<file path="config.mk">
export PLATFORM = asap7
export DESIGN_NAME = dmem_ctrl_flat
export DESIGN_NICKNAME = d
export VERILOG_FILES = /design/src/rtl/dmem_if.sv /design/src/rtl/dmem_ctrl.sv /design/src/flat_wrapper.sv
export SDC_FILE = /design/constraint.sdc
export NUM_CORES = 1
export LEC_CHECK = 0
export ABC_AREA = 1
export BUFFER_PORTS_ARGS = -buffer_cell BUFx2_ASAP7_75t_R
export CORE_ASPECT_RATIO = 0.7
export CORE_MARGIN = 1.2
export CORE_UTILIZATION = 30
export CORNER = TC
export DETAILED_ROUTE_END_ITERATION = 12
export HOLD_SLACK_MARGIN = 3.0
export PLACE_DENSITY_LB_ADDON = 0.05
export REMOVE_ABC_BUFFERS = 1
export SYNTH_ARGS = -nofsm -noshare
export SYNTH_HDL_FRONTEND = slang
export SYNTH_SLANG_ARGS = --single-unit
</file>
<file path="constraint.sdc">
# times in ps, capacitances in fF
create_clock -name clk -period 720 [get_ports clk]
set_clock_uncertainty 5 [all_clocks]
set_input_delay 216 -clock clk [delete_from_list [all_inputs] [get_ports clk]]
set_output_delay 216 -clock clk [all_outputs]
set_load 2 [all_outputs]
</file>
<file path="src/rtl/dmem_if.sv">
// dmem_if: bundles the LSU request/response handshake and the data-memory
// bus that dmem_ctrl sits between.
//   slave  modport : the controller's view (takes requests, drives memory).
//   master modport : the environment's view (LSU issuing requests plus the
//                    memory answering accesses).
// Signals:
//   req_valid/req_ready/req_op/req_addr/req_wdata : LSU request handshake
//   rsp_valid/rsp_rdata/rsp_err                   : one-cycle response
//   mem_en/mem_we/mem_be/mem_addr/mem_wdata       : memory access strobe/data
//   mem_rdata/mem_ready                           : memory read data/complete
interface dmem_if #(
  parameter int ADDR_W = 10
);
  logic              req_valid;
  logic              req_ready;
  logic [2:0]        req_op;
  logic [31:0]       req_addr;
  logic [31:0]       req_wdata;
  logic              rsp_valid;
  logic [31:0]       rsp_rdata;
  logic              rsp_err;
  logic              mem_en;
  logic              mem_we;
  logic [3:0]        mem_be;
  logic [ADDR_W-1:0] mem_addr;
  logic [31:0]       mem_wdata;
  logic [31:0]       mem_rdata;
  logic              mem_ready;

  modport slave (
    input  req_valid, req_op, req_addr, req_wdata, mem_rdata, mem_ready,
    output req_ready, rsp_valid, rsp_rdata, rsp_err,
           mem_en, mem_we, mem_be, mem_addr, mem_wdata
  );

  modport master (
    output req_valid, req_op, req_addr, req_wdata, mem_rdata, mem_ready,
    input  req_ready, rsp_valid, rsp_rdata, rsp_err,
           mem_en, mem_we, mem_be, mem_addr, mem_wdata
  );
endinterface

</file>
<file path="src/rtl/dmem_ctrl.sv">
// dmem_ctrl: data-memory port controller between the LSU and a single-port
// data RAM. One request at a time: IDLE -> ACCESS -> RESP -> IDLE.
// Stores get byte enables and lane-replicated data; loads come back shifted
// down to lane 0 with upper bytes zero. A watchdog turns a hung access into
// an error response.
// Ports:
//   clk   : rising-edge clock
//   rst_n : asynchronous active-low reset
//   bus   : dmem_if.slave (request handshake, response, memory bus)
// Parameters:
//   ADDR_W         : word-address width (byte address bits [ADDR_W+1:2])
//   TIMEOUT_CYCLES : ACCESS cycles without mem_ready before error; 0 = off
// Configuration macro:
//   DMEM_MISALIGN_TRAP_EN : when defined, misaligned half/word requests are
//   answered with an error without touching memory; when undefined they are
//   force-aligned and proceed normally.
// Op encoding: LB=000 LH=001 LW=010 SB=011 LBU=100 LHU=101 SH=110 SW=111
module dmem_ctrl #(
  parameter int ADDR_W         = 10,
  parameter int TIMEOUT_CYCLES = 16
) (
  input logic   clk,
  input logic   rst_n,
  dmem_if.slave bus
);
  localparam logic [2:0] OP_LB  = 3'b000;
  localparam logic [2:0] OP_LH  = 3'b001;
  localparam logic [2:0] OP_LW  = 3'b010;
  localparam logic [2:0] OP_SB  = 3'b011;
  localparam logic [2:0] OP_LBU = 3'b100;
  localparam logic [2:0] OP_LHU = 3'b101;
  localparam logic [2:0] OP_SH  = 3'b110;
  localparam logic [2:0] OP_SW  = 3'b111;

`ifdef DMEM_MISALIGN_TRAP_EN
  localparam bit TRAP_EN = 1'b1;
`else
  localparam bit TRAP_EN = 1'b0;
`endif

  localparam int CNT_W = (TIMEOUT_CYCLES > 1) ? $clog2(TIMEOUT_CYCLES) : 1;
  localparam logic [CNT_W-1:0] WD_LAST =
    CNT_W'((TIMEOUT_CYCLES > 0) ? TIMEOUT_CYCLES - 1 : 0);

  typedef enum logic [1:0] {IDLE, ACCESS, RESP} state_t;

  state_t            state_q, state_d;
  logic [2:0]        op_q, op_d;
  logic [1:0]        off_q, off_d;
  logic              we_q, we_d;
  logic [3:0]        be_q, be_d;
  logic [ADDR_W-1:0] addr_q, addr_d;
  logic [31:0]       wdata_q, wdata_d;
  logic [31:0]       rdata_q, rdata_d;
  logic              err_q, err_d;
  logic [CNT_W-1:0]  wd_q, wd_d;

  logic [1:0]        a;
  logic              misaligned;
  logic [3:0]        req_be;
  logic [31:0]       req_wd;
  logic              req_we;
  logic [31:0]       shift8, shift16, load_data;

  logic unused_addr_bits;
  assign unused_addr_bits = ^bus.req_addr[31:ADDR_W+2];

  assign a = bus.req_addr[1:0];

  // Store lane steering and misalignment detection for the request on the bus.
  // Halfwords only look at a[1] and words ignore a entirely, which gives the
  // forced-alignment behaviour when trapping is disabled.
  always_comb begin
    req_we     = 1'b0;
    req_be     = 4'b1111;
    req_wd     = 32'h0;
    misaligned = 1'b0;
    case (bus.req_op)
      OP_SB: begin
        req_we = 1'b1;
        req_be = 4'b0001 << a;
        req_wd = {4{bus.req_wdata[7:0]}};
      end
      OP_SH: begin
        req_we     = 1'b1;
        req_be     = a[1] ? 4'b1100 : 4'b0011;
        req_wd     = {2{bus.req_wdata[15:0]}};
        misaligned = a[0];
      end
      OP_SW: begin
        req_we     = 1'b1;
        req_wd     = bus.req_wdata;
        misaligned = |a;
      end
      OP_LH, OP_LHU: misaligned = a[0];
      OP_LW:         misaligned = |a;
      default: ;
    endcase
  end

  // Load data aligned to lane 0 using the offset captured at accept time.
  // Signed and unsigned loads are identical here; extension is the LSU's job.
  always_comb begin
    shift8    = bus.mem_rdata >> {off_q, 3'b000};
    shift16   = bus.mem_rdata >> {off_q[1], 4'b0000};
    load_data = bus.mem_rdata;
    case (op_q)
      OP_LB, OP_LBU: load_data = {24'h0, shift8[7:0]};
      OP_LH, OP_LHU: load_data = {16'h0, shift16[15:0]};
      default:       load_data = bus.mem_rdata;
    endcase
    if (we_q) load_data = 32'h0;
  end

  // Next-state logic. mem_ready is tested before the watchdog so a completion
  // on the timeout edge still returns data.
  always_comb begin
    state_d = state_q;
    op_d    = op_q;
    off_d   = off_q;
    we_d    = we_q;
    be_d    = be_q;
    addr_d  = addr_q;
    wdata_d = wdata_q;
    rdata_d = rdata_q;
    err_d   = err_q;
    wd_d    = wd_q;
    case (state_q)
      IDLE: begin
        if (bus.req_valid) begin
          op_d    = bus.req_op;
          off_d   = a;
          we_d    = req_we;
          be_d    = req_be;
          addr_d  = bus.req_addr[ADDR_W+1:2];
          wdata_d = req_wd;
          wd_d    = '0;
          if (TRAP_EN && misaligned) begin
            state_d = RESP;
            err_d   = 1'b1;
            rdata_d = 32'h0;
          end else begin
            state_d = ACCESS;
          end
        end
      end
      ACCESS: begin
        if (bus.mem_ready) begin
          state_d = RESP;
          err_d   = 1'b0;
          rdata_d = load_data;
        end else if ((TIMEOUT_CYCLES != 0) && (wd_q == WD_LAST)) begin
          state_d = RESP;
          err_d   = 1'b1;
          rdata_d = 32'h0;
        end else begin
          wd_d = wd_q + 1'b1;
        end
      end
      RESP:    state_d = IDLE;
      default: state_d = IDLE;
    endcase
  end

  // State and request registers; reset abandons any in-flight access.
  always_ff @(posedge clk or negedge rst_n) begin
    if (!rst_n) begin
      state_q <= IDLE;
      op_q    <= 3'b000;
      off_q   <= 2'b00;
      we_q    <= 1'b0;
      be_q    <= 4'b0000;
      addr_q  <= '0;
      wdata_q <= 32'h0;
      rdata_q <= 32'h0;
      err_q   <= 1'b0;
      wd_q    <= '0;
    end else begin
      state_q <= state_d;
      op_q    <= op_d;
      off_q   <= off_d;
      we_q    <= we_d;
      be_q    <= be_d;
      addr_q  <= addr_d;
      wdata_q <= wdata_d;
      rdata_q <= rdata_d;
      err_q   <= err_d;
      wd_q    <= wd_d;
    end
  end

  assign bus.req_ready = (state_q == IDLE);
  assign bus.rsp_valid = (state_q == RESP);
  assign bus.rsp_rdata = rdata_q;
  assign bus.rsp_err   = err_q;
  assign bus.mem_en    = (state_q == ACCESS);
  assign bus.mem_we    = we_q;
  assign bus.mem_be    = be_q;
  assign bus.mem_addr  = addr_q;
  assign bus.mem_wdata = wdata_q;
endmodule

</file>
<file path="src/flat_wrapper.sv">
// flat-port wrapper written by rule: the top's interface ports become plain ports
module dmem_ctrl_flat 
#(
  parameter int ADDR_W         = 10,
  parameter int TIMEOUT_CYCLES = 16
)
  (clk, rst_n, bus_req_valid, bus_req_op, bus_req_addr, bus_req_wdata, bus_mem_rdata, bus_mem_ready, bus_req_ready, bus_rsp_valid, bus_rsp_rdata, bus_rsp_err, bus_mem_en, bus_mem_we, bus_mem_be, bus_mem_addr, bus_mem_wdata);
  dmem_if #(.ADDR_W(ADDR_W)) bus_i ();
  input logic clk;
  input logic rst_n;
  input wire logic [$bits(bus_i.req_valid)-1:0] bus_req_valid;
  input wire logic [$bits(bus_i.req_op)-1:0] bus_req_op;
  input wire logic [$bits(bus_i.req_addr)-1:0] bus_req_addr;
  input wire logic [$bits(bus_i.req_wdata)-1:0] bus_req_wdata;
  input wire logic [$bits(bus_i.mem_rdata)-1:0] bus_mem_rdata;
  input wire logic [$bits(bus_i.mem_ready)-1:0] bus_mem_ready;
  output wire logic [$bits(bus_i.req_ready)-1:0] bus_req_ready;
  output wire logic [$bits(bus_i.rsp_valid)-1:0] bus_rsp_valid;
  output wire logic [$bits(bus_i.rsp_rdata)-1:0] bus_rsp_rdata;
  output wire logic [$bits(bus_i.rsp_err)-1:0] bus_rsp_err;
  output wire logic [$bits(bus_i.mem_en)-1:0] bus_mem_en;
  output wire logic [$bits(bus_i.mem_we)-1:0] bus_mem_we;
  output wire logic [$bits(bus_i.mem_be)-1:0] bus_mem_be;
  output wire logic [$bits(bus_i.mem_addr)-1:0] bus_mem_addr;
  output wire logic [$bits(bus_i.mem_wdata)-1:0] bus_mem_wdata;
  assign bus_i.req_valid = bus_req_valid;
  assign bus_i.req_op = bus_req_op;
  assign bus_i.req_addr = bus_req_addr;
  assign bus_i.req_wdata = bus_req_wdata;
  assign bus_i.mem_rdata = bus_mem_rdata;
  assign bus_i.mem_ready = bus_mem_ready;
  assign bus_req_ready = bus_i.req_ready;
  assign bus_rsp_valid = bus_i.rsp_valid;
  assign bus_rsp_rdata = bus_i.rsp_rdata;
  assign bus_rsp_err = bus_i.rsp_err;
  assign bus_mem_en = bus_i.mem_en;
  assign bus_mem_we = bus_i.mem_we;
  assign bus_mem_be = bus_i.mem_be;
  assign bus_mem_addr = bus_i.mem_addr;
  assign bus_mem_wdata = bus_i.mem_wdata;
  dmem_ctrl #(.ADDR_W(ADDR_W), .TIMEOUT_CYCLES(TIMEOUT_CYCLES)) u_core (.clk(clk), .rst_n(rst_n), .bus(bus_i));
endmodule
</file>
==> impl_metrics.yaml, run 1 <==
route:
  finalWirelength_um: 2040
  viasPerCell: 6.42
  drc: 0
  postRouteAntennaNets: 0
  routedWlPerCell_um: 2.25
  vias: 5831
  wl_m2_um: 922
  m4_length_um: 161
  first_pass_iters: 3
  route.m3.wl_um: 825
  first_iter_violations: 99
pwr:
  ir_worst_vdd_v: 0.00141
  leakage_nw: 63.2
  p_per_area_nw_per_um2: 7060
  finalPower_mw: 0.677
clock_network:
  clk_pin_slew_ps: 28
  clockBufferDepth: 2
  cts_hold_buffers: 0
  clock_latency_ps: 67
  htree_levels: 3
  cts_resized: 0
  root_buffer: "BUFx4"
  cts_setup_buffers: 0
  cts_buffers: 9
  cts_num_sinks: 90
  cts_tree: "done"
logic_synthesis:
  mappedNetlistArea_um2: 78.2
  synth_cells: 565
  yosys-top-cells-count: "INVx1 (104), NAND2x1 (93), DFFASRHQNx1 (90), OAI21x1 (47), AOI21x1 (37)"
  synthArstFlopShare: 1.00
  synth.distinct_cells: 26
  syn_avg_cell_area_um2: 0.138
  yosys_warnings: 1
  yosysSeqAreaShare: 0.436
  yosys.area.top_type_share: 0.436
  yosys_most_used_dff: "DFFASRHQNx1"
  synth_largest_area_cell: "DFFASRHQNx1"
  synth_area_leaders: "DFFASRHQNx1 (44%), NAND2x1 (10%), OAI21x1 (7.0%), INVx1 (5.8%), AOI22x1 (5.8%)"
  synth_most_common_cell: "INVx1"
  synth.ff_latch_count: 90
worst_setup_path:
  critPathMaxFanout: 7
  cp-end-kind: "primary output"
  slowest_delay_ps: 83
  slowest_stage: "DFFASRHQNx1"
  path_cells: "INVx3 > NOR2x2 > BUFx2"
  cp-start-kind: "register"
  arrival_ps: 226
  r2r_slack_ps: 364
  worstSetupStartpoint: "u_core.state_q[1]$_DFFE_PN0P_"
  r2r_start: "u_core.op_q[1]$_DFFE_PN0P_"
  crit_family: "flip-flops"
  cp.required_ps: 499
  critical_path_class: "reg2out"
  path_buf_inv: 2
final_layout:
  final_cells: 908
  area_delta_synth_final_pct: 22.6
  drive_gt1_frac: 0.298
  fill_cells: 1301
  nets: 908
  final_util: 0.377
  n_antenna_cell: 0
  fin_area_um2: 95.9
timing:
  holdWs_ps: 50.0
  final-setup-viol-count: 0
  finalCritPeriodShare: 0.621
  slew_violations: 0
  worst_pin_slew_ps: 276
  maxSlewHeadroom: 0.136
  final.min_clock_period_ps: 447
  max_freq_ghz: 2.24
  hold_violations: 0
  timing.final.ws_setup_ps: 273
  fin_setup_tns_ps: 0
  rsz0062_at_grt: "no"
run_status:
  status: "finished, final reports clean"
grt:
  grt_max_degree: 58
  track_usage: 0.0717
  grt_pass1_vias: 5425
  grt_pass1_wl_um: 3070
  overflow: 0
die:
  die_w_um: 21.7
  pin_count: 186
  rows: 49
  die_area_um2: 345
  initial_utilization: 0.307
  core_region_area_um2: 254
  die_h_um: 15.9
placement:
  dpl_worst_slack_ps: 234
  dpl-instance-area_um2: 94.1
  place_hpwl_um: 1540
  placed_cells: 892
  port_buffers: 165
  gp_congestion: 0.560
flow_run:
  max-cap-violations: 0
worst_hold_path:
  hp-class: "reg2reg"
  hp-start: "u_core.bus.rsp_rdata[25]$_DFFE_PN0P_"
cell type report:
class,instances,area [µm²],share of cell area
inverters,109,4.94,0.0516
tie cells,90,3.94,0.0411
clock buffers,13,1.47,0.0154
multi-input cells,336,35.9,0.374
repair buffers,169,12.4,0.129
well taps,98,2.86,0.0298
flip-flops and latches,90,34.1,0.356
clock inverters,3,0.248,0.00259
where the power goes:
part / leakage, nW / internal [mW] / total (mW) / switching (mW)
Combinational: 46.3 / 0.135 / 0.341 / 0.206
Clock: 2.11 / 0.0388 / 0.0917 / 0.0529
Sequential: 14.8 / 0.209 / 0.244 / 0.0349
state kept, by name, summed over array words and instances, names as in the netlist:
signal,cells
u_core.bus.rsp_err,1
u_core.off_q,2
u_core.state_q,2
u_core.wd_q,4
u_core.bus.mem_wdata,32
u_core.bus.rsp_rdata,32
u_core.op_q,2
u_core.bus.mem_addr,10
u_core.bus.mem_be,4
u_core.bus.mem_we,1
placed cells by master, fill, tap and decap left out:
master       Yosys  routed
AND3x1          31      31
OA21x2           6       6
TIEHIx1          1      90
BUFx10           0       2
AND2x2          10      10
NOR2x1          19      19
INVx5            1       1
INVx3            3       5
AO22x2           7       7
BUFx2           13     166
OAI21x1         47      47
AO21x1          24      24
DFFASRHQNx1     90      90
INVx4            0       2
NOR2x2           5       5
BUFx3            6       5
NAND2x2         23      23
AOI22x1         31      31
INVx1          104     104
AOI21x1         37      37
BUFx4            0       9
NOR3x1           1       1
AO22x1           1       1
OR3x1            1       1
NAND2x1         93      93
worst register-to-register path, delay by kind of cell (launching register included):
kind	cells	stage delay (ps)
simple gates	1	11
flops	1	76
buf+inv	1	124
compound gates	3	135
kinds of logic after synthesis:
kind of cell / Yosys count / synth area share
flops: 90 / 0.436
compound gates: 153 / 0.233
simple gates: 183 / 0.227
other cells: 1 / 0.000559
buf+inv: 138 / 0.104
final timing paths:
| kind | endpoint | depth (start not counted) |
|---|---|---|
| worst min register to register | u_core.bus.rsp_rdata[25]$_DFFE_PN0P_ | 1 |
| min in group asynchronous | u_core.bus.mem_wdata[9]$_DFFE_PN0P_ | 1 |
| worst min-delay path | u_core.bus.rsp_rdata[25]$_DFFE_PN0P_ | 1 |
| worst max register to register | u_core.bus.rsp_rdata[6]$_DFFE_PN0P_ | 5 |
| max in group asynchronous | u_core.bus.mem_addr[5]$_DFFE_PN0P_ | 2 |
| worst max-delay path | bus_mem_en | 3 |
metal layers:
metal  vias to the layer above  GRT usage  share of wire
M7                           -          0              0
M6                           0          0              0
M5                           0     0.0273          0.065
M4                         119     0.0286          0.079
M3                         317      0.119           0.40
M2                        3221      0.179           0.45
M1                        2174          -              -
No activity file was read; power rests on OpenSTA's default activity.
==> inputs of run 2 (changes only) <==
--- a/config.mk
+++ b/config.mk
@@ -5,7 +5,7 @@
 export SDC_FILE = /design/constraint.sdc
 export NUM_CORES = 1
 export LEC_CHECK = 0
-export ABC_AREA = 1
+export ABC_AREA = 0
 export BUFFER_PORTS_ARGS = -buffer_cell BUFx2_ASAP7_75t_R
 export CORE_ASPECT_RATIO = 0.7
 export CORE_MARGIN = 1.2
==> constraint.sdc (replaced) <==
# times in ps, capacitances in fF
create_clock -name clk -period 370 [get_ports clk]
set_clock_uncertainty 5 [all_clocks]
set_input_delay 111 -clock clk [delete_from_list [all_inputs] [get_ports clk]]
set_output_delay 111 -clock clk [all_outputs]
set_load 2 [all_outputs]
==> run 2 against run 1 <==
Effect of this change:
- cell count shrank 12%
- synthesized cell count shrank 20%
- setup slack lost 260 ps
- largest power group unchanged
- total power grew 80%
- clock power grew 100%
- critical path depth grew 1
- area after synthesis shrank 15%
- sequential power grew 85%
- non-clock buffer count grew 9
- clock-buffer cell count shrank 1
- design area shrank 9.7%
- utilization grew 2.4 points
==> impl_metrics.yaml, run 2 <==
run_status:
  status: "finished, final reports clean"
logic_synthesis:
  yosys_most_used_dff: "DFFASRHQNx1"
  synth.distinct_cells: 29
  synthArstFlopShare: 1.00
  synth_area_leaders: "DFFASRHQNx1 (51%), AO221x1 (7.0%), INVx1 (6.2%), AND2x2 (5.5%), AO21x1 (5.5%)"
  mappedNetlistArea_um2: 66.7
  synth_cells: 452
  synth_largest_area_cell: "DFFASRHQNx1"
  yosys.area.top_type_share: 0.511
  yosysSeqAreaShare: 0.511
  yosys-top-cells-count: "INVx1 (95), DFFASRHQNx1 (90), AND2x2 (42), AO21x1 (42), OA21x2 (35)"
  synth_most_common_cell: "INVx1"
  syn_avg_cell_area_um2: 0.148
  synth.ff_latch_count: 90
  yosys_warnings: 1
grt:
  overflow: 0
  track_usage: 0.0740
  grt_pass1_wl_um: 2800
  grt_max_degree: 74
  grt_pass1_vias: 5047
die:
  initial_utilization: 0.309
  rows: 45
  die_h_um: 14.9
  pin_count: 186
  die_area_um2: 301
  die_w_um: 20.2
  core_region_area_um2: 216
clock_network:
  cts_tree: "done"
  htree_levels: 3
  clock_latency_ps: 67
  root_buffer: "BUFx4"
  cts_hold_buffers: 0
  clk_pin_slew_ps: 30
  cts_buffers: 9
  cts_num_sinks: 90
  clockBufferDepth: 2
timing:
  fin_setup_tns_ps: 0
  finalCritPeriodShare: 0.954
  max_freq_ghz: 2.83
  hold_violations: 0
  final-setup-viol-count: 0
  rsz0062_at_grt: "no"
  worst_pin_slew_ps: 124
  final.min_clock_period_ps: 353
  maxSlewHeadroom: 0.613
  slew_violations: 0
final_layout:
  n_antenna_cell: 0
  area_delta_synth_final_pct: 29.8
  final_cells: 801
  layout_commonest_cell: "BUFx2"
  nets: 809
  final_cell_mix: "BUFx2 (164), INVx1 (95), DFFASRHQNx1 (90), TIEHIx1 (90)"
  drive_gt1_frac: 0.425
  fin_area_um2: 86.6
worst_setup_path:
  cp-end-kind: "primary output"
  critPathMaxFanout: 5
  critical_path_class: "reg2out"
  arrival_ps: 237
  cp-start-kind: "register"
  cp.required_ps: 254
route:
  vias: 5470
  postRouteAntennaNets: 0
  viasPerCell: 6.83
  finalWirelength_um: 1860
  routedWlPerCell_um: 2.32
  first_iter_violations: 159
  drc: 0
  first_pass_iters: 5
placement:
  gp_congestion: 0.548
  dpl-instance-area_um2: 84.6
  port_buffers: 165
  placed_cells: 783
  place_hpwl_um: 1340
flow_run:
  max-cap-violations: 0
pwr:
  leakage_nw: 58.0
  p_per_area_nw_per_um2: 14100
  ir_worst_vdd_v: 0.00286
worst_hold_path:
  hp-class: "in2async"
## run 2: cell types whose count changed after synthesis, moves of 26 or more
cell / delta
AND2x2: +32
AO221x1: +32
AOI21x1: -37
AOI22x1: -26
NAND2x1: -87
OA21x2: +29
OAI21x1: -46
## run 2: where the power goes
| part | total (mW) | internal [mW] | switching (mW) |
|---|---|---|---|
| logic | 0.584 | 0.278 | 0.306 |
| clock network | 0.186 | 0.0797 | 0.107 |
| registers | 0.451 | 0.410 | 0.0415 |
| total | 1.22 | 0.767 | 0.454 |
## run 2: path summary, 6_finish.rpt
path                                             startpoint                                    to  slack (ps)  cells after the start
min                                                   rst_n      u_core.bus.mem_be[0]$_DFFE_PN0P_          35                      1
max                           u_core.state_q[0]$_DFFE_PN0P_                            bus_mem_en          17                      4
max reg2reg                      u_core.wd_q[0]$_DFFE_PN0P_  u_core.bus.rsp_rdata[19]$_DFFE_PN0P_          75                      5
min in group clk           u_core.bus.mem_be[2]$_DFFE_PN0P_      u_core.bus.mem_be[2]$_DFFE_PN0P_          52                      1
min reg2reg                u_core.bus.mem_be[2]$_DFFE_PN0P_      u_core.bus.mem_be[2]$_DFFE_PN0P_          52                      1
max in group asynchronous                             rst_n    u_core.bus.mem_addr[9]$_DFFE_PN0P_         225                      2
## run 2: routing by layer
metal | vias up | wire, µm | GRT usage
M7 | - | 0 | 0
M1 | 1964 | - | -
M3 | 374 | 787 | 0.129
M4 | 111 | 176 | 0.0280
M5 | 0 | 111 | 0.0295
M2 | 3021 | 782 | 0.178
M6 | 0 | 0 | 0
## run 2: what timing repair did
item | CTS | global route
setup buffers | 0 | 2
endpoints found under the setup margin | 0 | 1
resized for setup | 0 | 0
## run 2: metrics by stage
| step | hold WS, ps | util | setup WS (ps) | power [mW] |
|---|---|---|---|---|
| after floorplan | 50.2 | - | 32.1 | 0.839 |
| after global placement | 52.6 | 0.392 | 53.3 | 1.05 |
| after detailed placement | 52.6 | 0.392 | 51.4 | 1.05 |
| after CTS | 33.4 | 0.400 | 7.46 | 1.23 |
| after global routing | 30.8 | 0.401 | 2.68 | 1.27 |
| final | 35.1 | 0.401 | 17.1 | 1.22 |
## run 2: area by class of cell
type / instances / area [µm²]
flip-flops and latches: 90 / 34.1
repair buffers: 178 / 13.5
clock inverters: 4 / 0.394
tie cells: 90 / 3.94
clock buffers: 12 / 1.47
inverters: 96 / 4.24
multi-input cells: 241 / 26.3
fillers: 1145 / 129
well taps: 90 / 2.62
## run 2: cell families after synthesis
logic type             after synthesis  share of synthesized area
AO/OA/AOI/OAI                      161                      0.287
buffers and inverters              120                     0.0942
flip-flops                          90                      0.511
AND/OR/NAND/NOR                     79                      0.105
XOR/XNOR                             1                    0.00240
other                                1                   0.000655
## run 2: critical path, cell delays in order, from the launching register on
cell	delay, ps
DFFASRHQNx1	74
INVx1	24
NAND2x1	24
INVx1	20
BUFx2	26
==> inputs of run 3 (changes only) <==
--- a/config.mk
+++ b/config.mk
@@ -11,9 +11,11 @@
 export CORE_MARGIN = 1.2
 export CORE_UTILIZATION = 30
 export CORNER = TC
+export CTS_CLUSTER_DIAMETER = 8
 export DETAILED_ROUTE_END_ITERATION = 12
 export HOLD_SLACK_MARGIN = 3.0
 export PLACE_DENSITY_LB_ADDON = 0.05
+export RECOVER_POWER = 50
 export REMOVE_ABC_BUFFERS = 1
 export SYNTH_ARGS = -nofsm -noshare
 export SYNTH_HDL_FRONTEND = slang
==> constraint.sdc (replaced) <==
# times in ps, capacitances in fF
create_clock -name clk -period 345 [get_ports clk]
set_clock_uncertainty 5 [all_clocks]
set_input_delay 103.5 -clock clk [delete_from_list [all_inputs] [get_ports clk]]
set_output_delay 103.5 -clock clk [all_outputs]
set_load 2 [all_outputs]
==> run 3 against run 2 <==
Effect of this change:
- sequential power is 6.7% higher
- critical path depth did not move
- worst hold slack improved by 14 ps
- die area unchanged
- wire length rose by 2.4%
- global-route usage grew 0.15 points
- sequential share of layout area about the same
- utilization is essentially flat
- flip-flop and latch count did not move
- via count fell by 0.22%
- largest cell class unchanged
- highest routed layer unchanged
==> impl_metrics.yaml, run 3 (synthesis gave the netlist of run 2 again) <==
clock_network:
  htree_levels: 3
  cts_num_sinks: 90
  root_buffer: "BUFx4"
  cts_tree: "done"
  cts_buffers: 9
  clockBufferDepth: 2
  clock_latency_ps: 66
  clk_pin_slew_ps: 27
  cts_resized: 0
  cts_hold_buffers: 0
route:
  first_pass_iters: 4
  drc: 0
  finalWirelength_um: 1900
  vias: 5458
  viasPerCell: 6.77
  routedWlPerCell_um: 2.36
  first_iter_violations: 197
  postRouteAntennaNets: 0
pwr:
  p_int_mw: 0.819
  p_sw_mw: 0.484
  leakage_nw: 57.5
  pwr-share-clk: 0.146
  seqPwrFrac: 0.369
  switching_share: 0.372
  p_per_area_nw_per_um2: 15100
  ir_worst_vdd_v: 0.00310
  power_frac_comb: 0.485
placement:
  dpl_worst_slack_ps: 24.7
  dpl-instance-area_um2: 84.8
  place_hpwl_um: 1370
  port_buffers: 165
  placed_cells: 786
  gp_congestion: 0.544
timing:
  finalCritPeriodShare: 0.969
  maxSlewHeadroom: 0.519
  worst_pin_slew_ps: 154
  fin_setup_tns_ps: 0
  timing.final.ws_setup_ps: 10.8
  final-setup-viol-count: 0
  rsz0062_at_grt: "no"
  final.min_clock_period_ps: 334
  max_freq_ghz: 2.99
  slew_violations: 0
  hold_violations: 0
worst_setup_path:
  r2r_end: "u_core.bus.mem_wdata[31]$_DFFE_PN0P_"
  cp-start-kind: "register"
  critPathMaxFanout: 4
  cp-end-kind: "primary output"
  critical_path_class: "reg2out"
  r2r_start: "u_core.state_q[1]$_DFFE_PN0P_"
  cp.required_ps: 237
  r2r_cells: 6
  crit_end: "bus_rsp_valid"
  worstSetupStartpoint: "u_core.state_q[1]$_DFFE_PN0P_"
  r2r_slack_ps: 29
  arrival_ps: 226
grt:
  grt_max_degree: 35
  grt_pass1_wl_um: 2850
  grt_use_m4: 0.0286
  grt_pass1_vias: 5109
  m2_usage: 0.186
  grt_use_m3: 0.127
  overflow: 0
  track_usage: 0.0754
  grt.busiest_layer: "M2"
flow_run:
  max-cap-violations: 0
final_layout:
  nets: 814
  layout_commonest_cell: "BUFx2"
  n_antenna_cell: 0
  final_cells: 806
  fill_cells: 1157
  fin_area_um2: 86.5
  area_delta_synth_final_pct: 29.6
  drive_gt1_frac: 0.429
  final_cell_mix: "BUFx2 (176), INVx1 (95), DFFASRHQNx1 (90), TIEHIx1 (90)"
worst_hold_path:
  whs_path_depth: 2
  hp-class: "in2reg"
die:
  pin_count: 186
  rows: 45
  initial_utilization: 0.309
  core_region_area_um2: 216
  die_area_um2: 301
  die_w_um: 20.2
  die_h_um: 14.9
run_status:
  status: "finished, final reports clean"
## run 3: changes by cell type in the layout (fill, tap and decap cells not counted)
cell    delta
BUFx8      -2
INVx3      +1
INVx5      -3
BUFx6f     -2
BUFx3      -2
BUFx2     +12
INVx4      +1
## run 3: power groups by stage
stage,Combinational (mW),Sequential (mW),Clock [mW]
after floorplan,0.408,0.492,0
after global placement,0.631,0.492,0
after detailed placement,0.633,0.492,0
after CTS,0.639,0.482,0.194
after global routing,0.669,0.487,0.204
final,0.632,0.481,0.190
## run 3: through the flow
stage	util	total power, mW	hold slack (ps)
floorplan	-	0.900	50.2
global placement	0.393	1.12	52.6
detailed placement	0.393	1.12	52.7
CTS	0.401	1.32	43.4
global route	0.401	1.36	45.8
finish	0.401	1.30	49.3
## run 3: cell type report
class                           instances  area (µm²)  area share
Inverter                               96        4.24      0.0490
Clock buffer                           13        1.47      0.0170
Tap cell                               90        2.62      0.0303
Multi-Input combinational cell        241        26.3       0.304
Clock inverter                          3       0.248     0.00286
Timing Repair Buffer                  183        13.6       0.157
Sequential cell                        90        34.1       0.394
Tie cell                               90        3.94      0.0455
## run 3: metal layers
metal	part of all wire	wire length (µm)
M2	0.44	831
M4	0.088	168
M5	0.060	114
M6	0	0
M7	0	0
M3	0.41	787
## run 3: how the worst min path moves through the flow
stage	from	to	slack, ps
after CTS	rst_n	u_core.bus.rsp_rdata[20]$_DFFE_PN0P_	43
final	bus_mem_ready	u_core.bus.rsp_err$_DFFE_PN0P_	49
after global placement	u_core.bus.mem_be[0]$_DFFE_PN0P_	u_core.bus.mem_be[0]$_DFFE_PN0P_	53
after floorplan	u_core.bus.mem_be[0]$_DFFE_PN0P_	u_core.bus.mem_be[0]$_DFFE_PN0P_	50
after detailed placement	u_core.bus.mem_be[0]$_DFFE_PN0P_	u_core.bus.mem_be[0]$_DFFE_PN0P_	53
after global routing	bus_mem_ready	u_core.bus.rsp_err$_DFFE_PN0P_	46
## run 3: repair_timing
action / 4_1_cts / 5_1_grt
setup buffers: 1 / 3
endpoints found under the setup margin: 1 / 1
pin swaps: 0 / 1
## run 3: worst max-delay path: stages, from the launching register on
cell and delay (ps):
DFFASRHQNx1 74, BUFx3 30, INVx1 13, AND2x2 21, BUFx2 20
